--- src/rtl/chacha_pkg.sv ---
// Shared types and constants for the ChaCha keystream XOR stream block.
package chacha_pkg;

  localparam int unsigned BLK_BYTES = 64;
  localparam int unsigned IDX_W     = $clog2(BLK_BYTES);
  localparam int unsigned DATA_W    = 8;

  typedef enum logic [1:0] {
    IDLE,
    STREAM,
    FLUSH,
    HALT
  } chacha_state_e;

  typedef struct packed {
    logic              last;
    logic [DATA_W-1:0] data;
  } chacha_beat_t;

endpackage

--- src/rtl/chacha_xor_stream_if.sv ---
// Plaintext-in / ciphertext-out byte stream bundle; the DUT side uses the slave modport.
interface chacha_xor_stream_if;
  import chacha_pkg::*;

  logic              pt_valid;
  logic [DATA_W-1:0] pt_data;
  logic              pt_last;
  logic              pt_ready;

  logic              ct_valid;
  logic [DATA_W-1:0] ct_data;
  logic              ct_last;
  logic              ct_ready;

  modport master (
    output pt_valid, pt_data, pt_last, ct_ready,
    input  pt_ready, ct_valid, ct_data, ct_last
  );

  modport slave (
    input  pt_valid, pt_data, pt_last, ct_ready,
    output pt_ready, ct_valid, ct_data, ct_last
  );

endinterface

--- src/rtl/chacha_skid_reg.sv ---
// Single-entry registered valid/ready stage for one ciphertext byte plus its last flag.
module chacha_skid_reg
  import chacha_pkg::*;
(
  input  logic         clk,
  input  logic         rst,
  input  logic         in_valid,
  input  chacha_beat_t in_beat,
  output logic         in_ready_c,
  output logic         out_valid,
  output chacha_beat_t out_beat,
  input  logic         out_ready
);

  // Accept a new beat whenever the held one is absent or leaving this cycle.
  assign in_ready_c = !out_valid || out_ready;

  always_ff @(posedge clk) begin
    if (rst) begin
      out_valid <= 1'b0;
      out_beat  <= '0;
    end else if (in_ready_c) begin
      out_valid <= in_valid;
      if (in_valid) begin
        out_beat <= in_beat;
      end
    end
  end

endmodule

--- src/rtl/chacha_xor_stream.sv ---
// XORs plaintext bytes with ChaCha keystream bytes, tracking 64-byte block boundaries.
// Define CHACHA_XOR_SKIDBUF_EN to register the ciphertext output (1-cycle latency).
module chacha_xor_stream
  import chacha_pkg::*;
#(
  parameter int unsigned CTR_W = 32
) (
  input  logic              clk,
  input  logic              rst,
  chacha_xor_stream_if.slave bus,
  input  logic              ks_blk_ready,
  input  logic [DATA_W-1:0] ks_data,
  output logic              ks_rd_blk,
  output logic [CTR_W-1:0]  blk_cnt,
  output logic              blk_done,
  output logic              ctr_err
);

  localparam logic [IDX_W-1:0] LAST_IDX = IDX_W'(BLK_BYTES - 1);

  chacha_state_e     state_q, state_d;
  logic [IDX_W-1:0]  idx_q;
  logic              pt_ready_c;
  logic              fire_c;
  logic              ks_rd_c;
  logic              wrap_c;
  logic              ovf_c;
  logic              out_ready_c;
  chacha_beat_t      pt_beat_c;

  always_ff @(posedge clk) begin
    if (rst) begin
      state_q <= IDLE;
    end else begin
      state_q <= state_d;
    end
  end

  // Next state plus handshake/strobe decode; a counter wrap into HALT wins over everything.
  always_comb begin
    state_d    = state_q;
    pt_ready_c = 1'b0;
    fire_c     = 1'b0;
    ks_rd_c    = 1'b0;
    unique case (state_q)
      IDLE: begin
        if (ks_blk_ready) begin
          state_d = STREAM;
        end
      end
      STREAM: begin
        pt_ready_c = ks_blk_ready & out_ready_c;
        fire_c     = bus.pt_valid & pt_ready_c;
        ks_rd_c    = fire_c;
      end
      FLUSH: begin
        ks_rd_c = ks_blk_ready;
      end
      HALT: begin
        state_d = HALT;
      end
      default: begin
        state_d = IDLE;
      end
    endcase
    wrap_c = ks_rd_c & (idx_q == LAST_IDX);
    ovf_c  = wrap_c & (&blk_cnt);
    if (ovf_c) begin
      state_d = HALT;
    end else if ((state_q == STREAM) && fire_c && bus.pt_last && !wrap_c) begin
      state_d = FLUSH;
    end else if ((state_q == FLUSH) && wrap_c) begin
      state_d = STREAM;
    end
  end

  always_ff @(posedge clk) begin
    if (rst) begin
      idx_q    <= '0;
      blk_cnt  <= '0;
      blk_done <= 1'b0;
      ctr_err  <= 1'b0;
    end else begin
      blk_done <= wrap_c;
      if (ks_rd_c) begin
        idx_q <= idx_q + IDX_W'(1);
      end
      if (wrap_c) begin
        blk_cnt <= blk_cnt + CTR_W'(1);
      end
      if (ovf_c) begin
        ctr_err <= 1'b1;
      end
    end
  end

  assign ks_rd_blk    = ks_rd_c;
  assign bus.pt_ready = pt_ready_c;
  assign pt_beat_c    = '{last: bus.pt_last, data: bus.pt_data ^ ks_data};

`ifdef CHACHA_XOR_SKIDBUF_EN
  chacha_beat_t ct_beat;
  logic         skid_in_ready_c;

  chacha_skid_reg u_skid (
    .clk        (clk),
    .rst        (rst),
    .in_valid   (fire_c),
    .in_beat    (pt_beat_c),
    .in_ready_c (skid_in_ready_c),
    .out_valid  (bus.ct_valid),
    .out_beat   (ct_beat),
    .out_ready  (bus.ct_ready)
  );

  assign out_ready_c = skid_in_ready_c;
  assign bus.ct_data = ct_beat.data;
  assign bus.ct_last = ct_beat.last;
`else
  logic ct_valid_c;

  // Zero-latency path: ciphertext is presented while the plaintext byte is offered.
  assign ct_valid_c   = (state_q == STREAM) & bus.pt_valid & ks_blk_ready;
  assign out_ready_c  = bus.ct_ready;
  assign bus.ct_valid = ct_valid_c;
  assign bus.ct_data  = ct_valid_c ? pt_beat_c.data : '0;
  assign bus.ct_last  = ct_valid_c & pt_beat_c.last;
`endif

endmodule
--- src/flat_wrapper.sv ---
// flat-port wrapper written by rule: the top's interface ports become plain ports
module chacha_xor_stream_flat import chacha_pkg::*;
#(
  parameter int unsigned CTR_W = 32
)
  (clk, rst, ks_blk_ready, ks_data, ks_rd_blk, blk_cnt, blk_done, ctr_err, bus_pt_valid, bus_pt_data, bus_pt_last, bus_ct_ready, bus_pt_ready, bus_ct_valid, bus_ct_data, bus_ct_last);
  chacha_xor_stream_if bus_i ();
  input  logic clk;
  input  logic rst;
  input  logic ks_blk_ready;
  input  logic [DATA_W-1:0] ks_data;
  output logic ks_rd_blk;
  output logic [CTR_W-1:0] blk_cnt;
  output logic blk_done;
  output logic ctr_err;
  input wire logic [$bits(bus_i.pt_valid)-1:0] bus_pt_valid;
  input wire logic [$bits(bus_i.pt_data)-1:0] bus_pt_data;
  input wire logic [$bits(bus_i.pt_last)-1:0] bus_pt_last;
  input wire logic [$bits(bus_i.ct_ready)-1:0] bus_ct_ready;
  output wire logic [$bits(bus_i.pt_ready)-1:0] bus_pt_ready;
  output wire logic [$bits(bus_i.ct_valid)-1:0] bus_ct_valid;
  output wire logic [$bits(bus_i.ct_data)-1:0] bus_ct_data;
  output wire logic [$bits(bus_i.ct_last)-1:0] bus_ct_last;
  assign bus_i.pt_valid = bus_pt_valid;
  assign bus_i.pt_data = bus_pt_data;
  assign bus_i.pt_last = bus_pt_last;
  assign bus_i.ct_ready = bus_ct_ready;
  assign bus_pt_ready = bus_i.pt_ready;
  assign bus_ct_valid = bus_i.ct_valid;
  assign bus_ct_data = bus_i.ct_data;
  assign bus_ct_last = bus_i.ct_last;
  chacha_xor_stream #(.CTR_W(CTR_W)) u_core (.clk(clk), .rst(rst), .bus(bus_i), .ks_blk_ready(ks_blk_ready), .ks_data(ks_data), .ks_rd_blk(ks_rd_blk), .blk_cnt(blk_cnt), .blk_done(blk_done), .ctr_err(ctr_err));
endmodule
--- config.mk ---
export PLATFORM = ihp-sg13g2
export DESIGN_NAME = chacha_xor_stream_flat
export DESIGN_NICKNAME = d
export VERILOG_FILES = /design/src/rtl/chacha_pkg.sv /design/src/rtl/chacha_xor_stream_if.sv /design/src/rtl/chacha_skid_reg.sv /design/src/rtl/chacha_xor_stream.sv /design/src/flat_wrapper.sv
export SDC_FILE = /design/constraint.sdc
export NUM_CORES = 1
export LEC_CHECK = 0
export BUFFER_PORTS_ARGS = -buffer_cell sg13g2_buf_4
export CELL_PAD_IN_SITES_DETAIL_PLACEMENT = 0
export CELL_PAD_IN_SITES_GLOBAL_PLACEMENT = 1
export CORE_ASPECT_RATIO = 1.25
export CORE_MARGIN = 24
export CORE_UTILIZATION = 42
export DETAILED_ROUTE_END_ITERATION = 16
export PLACE_DENSITY = 0.85
export SLEW_MARGIN = 25
export SYNTH_ARGS = -nofsm -noshare
export SYNTH_HDL_FRONTEND = slang
export SYNTH_SLANG_ARGS = --single-unit
--- constraint.sdc ---
create_clock -name clk -period 1.9 [get_ports clk]
set_clock_uncertainty 0.2 [all_clocks]
set_input_delay 0.38 -clock clk [delete_from_list [all_inputs] [get_ports clk]]
set_output_delay 0.38 -clock clk [all_outputs]
set_load 0.01 [all_outputs]
==> results.txt <==
The worst slew margin relative to its limit came out at 0.872. The net count reported at finish is 413. The final number of hold-violating endpoints came to 0. The area growth from synthesis to layout came out at 36.0%. The detail route stage leaves a number of antenna-violating nets equal to 0. Walking the worst path, the cells encountered are nand4_1 > nor4_2 > buf_1 > nand4_1 > or3_1 > a21oi_1. Of the cells placed in the final design, the portion with a size suffix greater than 1 is 0.203.

Entering global routing, the biggest net connects 9 pins. In the synthesized netlist, the cells that appear most often are sg13g2_dfrbpq_1 (42), sg13g2_nor2_1 (34), sg13g2_a21oi_1 (19), sg13g2_nand4_1 (19). The final design utilization is 0.588. The number of global-route vias before repair is between 2000 and 2500.

TritonCTS built the clock tree. The slew at the pin with the worst max-slew slack is about 0.32 ns. For this configuration, the core starts out at a cell density of 0.433. The end of the worst register-to-register path is u_core.blk_cnt[26]$_SDFFE_PP0P_. For this run, the number of Yosys warnings is 1. The data arrival at the endpoint of the critical path came out at 1.62 ns. The top-area cell type share of the netlist area is 0.483. The largest fanout on the critical path came out at 6. The total net switching power came out at 248 µW. The run finished with clean final reports. The number of buffers inserted by post-CTS setup repair came out at 0. The worst hold path depth is 2. The via density per instance came out at around 5.4. The number of optimization iterations in the first detailed-route pass is 4.

The peak per-stage delay on the critical path came out at 0.32 ns. The share of power burned in registers is 0.717. The antenna diode count is 0. The mean area per synthesized cell came out at 16.6 µm². In this run the tool buffered the top-level ports with 67 buffer cells. The critical hold path startpoint is u_core.ctr_err$_SDFFE_PP0P_. Yosys attributes the largest share of cell area to sg13g2_dfrbpq_1 (48%), sg13g2_nor2_1 (5.8%), sg13g2_xor2_1 (5.1%). Buffers inserted to repair hold after CTS numbered 0. The number of ports placed on the die boundary came out at 68. For this block, the routed nets add up to 8920 µm of wire. The max-fanout violation count came to 0. The setup TNS came out at 0 ns. The clock share of power came out at 0.234. The part of the power in combinational logic came out at 0.049. CTS saw 42 sinks. Among all stages on the critical path, the largest delay is contributed by sg13g2_nor4_2. STA classifies the critical path endpoint as a flop. The hold slack is 0.0984 ns. Summing over every cut layer, the via total after detailed routing is 2123. The first-iteration detailed-routing DRC count is 101. The cell that appears most often on the critical path is sg13g2_nand4_1. The worst register-to-register path has a setup slack of 0.19 ns. The worst register-to-register path begins at u_core.blk_cnt[17]$_SDFFE_PP0P_. The maximum vdd drop is 7010 µV. The reported leakage power is 285 nW. The floorplan step set the die width to 138 µm.

The detailed-route wire length per cell is 22.6 µm. The proportion of synthesized chip area in sequential cells came out at 0.483. The post-route fraction of the period consumed by the critical path is 0.900.

The area of placed instances is 0.00562 mm². For this run, design rule violations remaining after detail routing come to 0. The inserted tap cell count came out at 0.

The required time of the worst setup path is 1.81 ns. The final HPWL from detailed placement came out at between 7000 and 8000 µm. The worst hold path terminates at u_core.ctr_err$_SDFFE_PP0P_. The overall die area is 0.0222 mm². The clock insertion delay at the later pin of the skew report is 0.23 ns.

The worst setup path is of the reg2reg kind. The overflow left after global routing came out at 0. The tree is rooted in a sg13g2_buf_4. The clock period could shrink to about 1.7 ns. The worst setup path is launched from a flop.

The internal portion of total power came out at 1.42 mW. The post-CTS resize count came out at 0. The number of antenna violations at the first check in global routing came out at 0. The power per cell area came out at just under 300 mW/mm². The number of max-cap violations is 0.

For this run, the total global-route usage over all layers was measured as 0.0572. The cell type contributing the most total cell area after synthesis is sg13g2_dfrbpq_1. Of the total power, the share spent switching nets is 0.149. Counting cells, the worst reg-to-reg path comes to 6. The number of buffers added by the clock tree synthesis step came out at 9. The maximum clock path buffer count came out at 2. The floorplan die height is approximately 160 µm.

The floorplan core area is 0.00984 mm². Setup violations remaining at the end of the flow were counted as 0. The leading register cell type out of synthesis is sg13g2_dfrbpq_1. sg13g2_dfrbpq_1 is the most common cell in the netlist. After clock tree synthesis, the clock-pin slew on the worst setup and hold paths is ~0.05 ns. The path class of the tightest hold or removal check is reg2reg.

The floorplan has 29 rows. Synthesis instantiated 27 different standard cells from the library. The congestion estimate from routability-driven global placement came to between 0.6 and 0.7. The cell area that synthesis handed to floorplanning was 0.00426 mm².

The post-route standard cell area excluding fillers is 0.00579 mm². Setup repair after global routing left no endpoint under its margin. The highest clock rate came out at 585 MHz.

The number of max-slew violations in the final report was 0. The global-route wire length before repair came out at 14400 µm. The count of state elements after synthesis came out at between 40 and 50. Tracing the worst setup path back leads to its startpoint at u_core.blk_cnt[17]$_SDFFE_PP0P_.

The number of H-tree levels came out at 3. The cell count after synthesis came out at 257.
## worst max-delay path: cells and delay by family, from the launching register on
kind                   cells  cell delay (ns)
AO/OA/AOI/OAI              1             0.07
buffers and inverters      1             0.20
flip-flops                 1             0.23
AND/OR/NAND/NOR            4             0.89
## state kept, by name (all words and copies together), names as in the netlist
signal           flops
u_core.blk_cnt      32
u_core.blk_done      1
u_core.ctr_err       1
u_core.idx_q         6
u_core.state_q       2
## power groups by stage
stage / Clock, mW / Sequential, mW / Combinational, mW
3_3_place_gp: 0 / 1.21 / 0.0799
3_5_place_dp: 0 / 1.21 / 0.0815
4_1_cts: 0.403 / 1.20 / 0.0818
5_1_grt: 0.438 / 1.19 / 0.0915
2_1_floorplan: 0 / 1.21 / 0.0366
6_report: 0.390 / 1.20 / 0.0820
## layer usage
layer   wire [µm]  up-vias  GRT usage
Metal4         31        0          0
Metal5          0        -          0
Metal1          -     1171          -
Metal2       4870      942      0.149
Metal3       4020       10     0.0873
## kinds of logic (layout without fill, tap and decap cells)
logic type,after synthesis,count (layout),synth area share
AOI/OAI and AO/OA,38,38,0.0827
xor gates and xnor gates,26,26,0.0887
buffers and inverters,16,113,0.0277
DFF,42,42,0.483
muxes,4,4,0.0171
other,1,42,0.00171
and+or+nand+nor,130,130,0.299
## how the worst max path moves through the flow
stage	depth (start not counted)	slack [ns]	end
finish	6	0.19	u_core.blk_cnt[26]$_SDFFE_PP0P_
global placement	7	0.15	u_core.blk_cnt[21]$_SDFFE_PP0P_
detailed placement	7	0.1	u_core.blk_cnt[20]$_SDFFE_PP0P_
global route	6	0.02	u_core.blk_cnt[20]$_SDFFE_PP0P_
floorplan	6	0.39	u_core.blk_cnt[31]$_SDFFE_PP0P_
CTS	6	0.18	u_core.blk_cnt[20]$_SDFFE_PP0P_
## per-stage QoR
stage	cells	setup WS, ns	total power, mW
global placement	380	0.149	1.29
global route	395	0.0159	1.72
finish	395	0.191	1.67
detailed placement	380	0.0995	1.29
CTS	395	0.180	1.68
floorplan	298	0.393	1.25
## final cells by class
type | instances | area, µm²
clock inverter | 6 | 32.7
multi-input combinational | 198 | 2070
sequential | 42 | 2060
tie | 42 | 305
fill | 545 | 4050
inverter | 5 | 27.2
clock buffer | 9 | 131
timing repair buffer | 93 | 1160
## layout by cell type, fill, tap and decap left out
cell type	n
sg13g2_inv_1	11
sg13g2_xnor2_1	11
sg13g2_or3_1	15
sg13g2_nand3_1	17
sg13g2_buf_4	76
sg13g2_nor2_1	34
sg13g2_nor3_2	1
sg13g2_nand3b_1	2
sg13g2_nand2_1	10
sg13g2_and4_1	5
sg13g2_o21ai_1	17
sg13g2_and2_1	12
sg13g2_nor4_2	2
sg13g2_a22oi_1	1
sg13g2_a21oi_1	19
sg13g2_nand2b_1	3
sg13g2_buf_1	26
sg13g2_a221oi_1	1
sg13g2_tiehi	42
sg13g2_nor2b_1	5
sg13g2_dfrbpq_1	42
sg13g2_xor2_1	15
sg13g2_and3_1	4
sg13g2_mux2_1	4
sg13g2_nand4_1	19
sg13g2_nor2_2	1
Power figures use the tool's default switching activity.
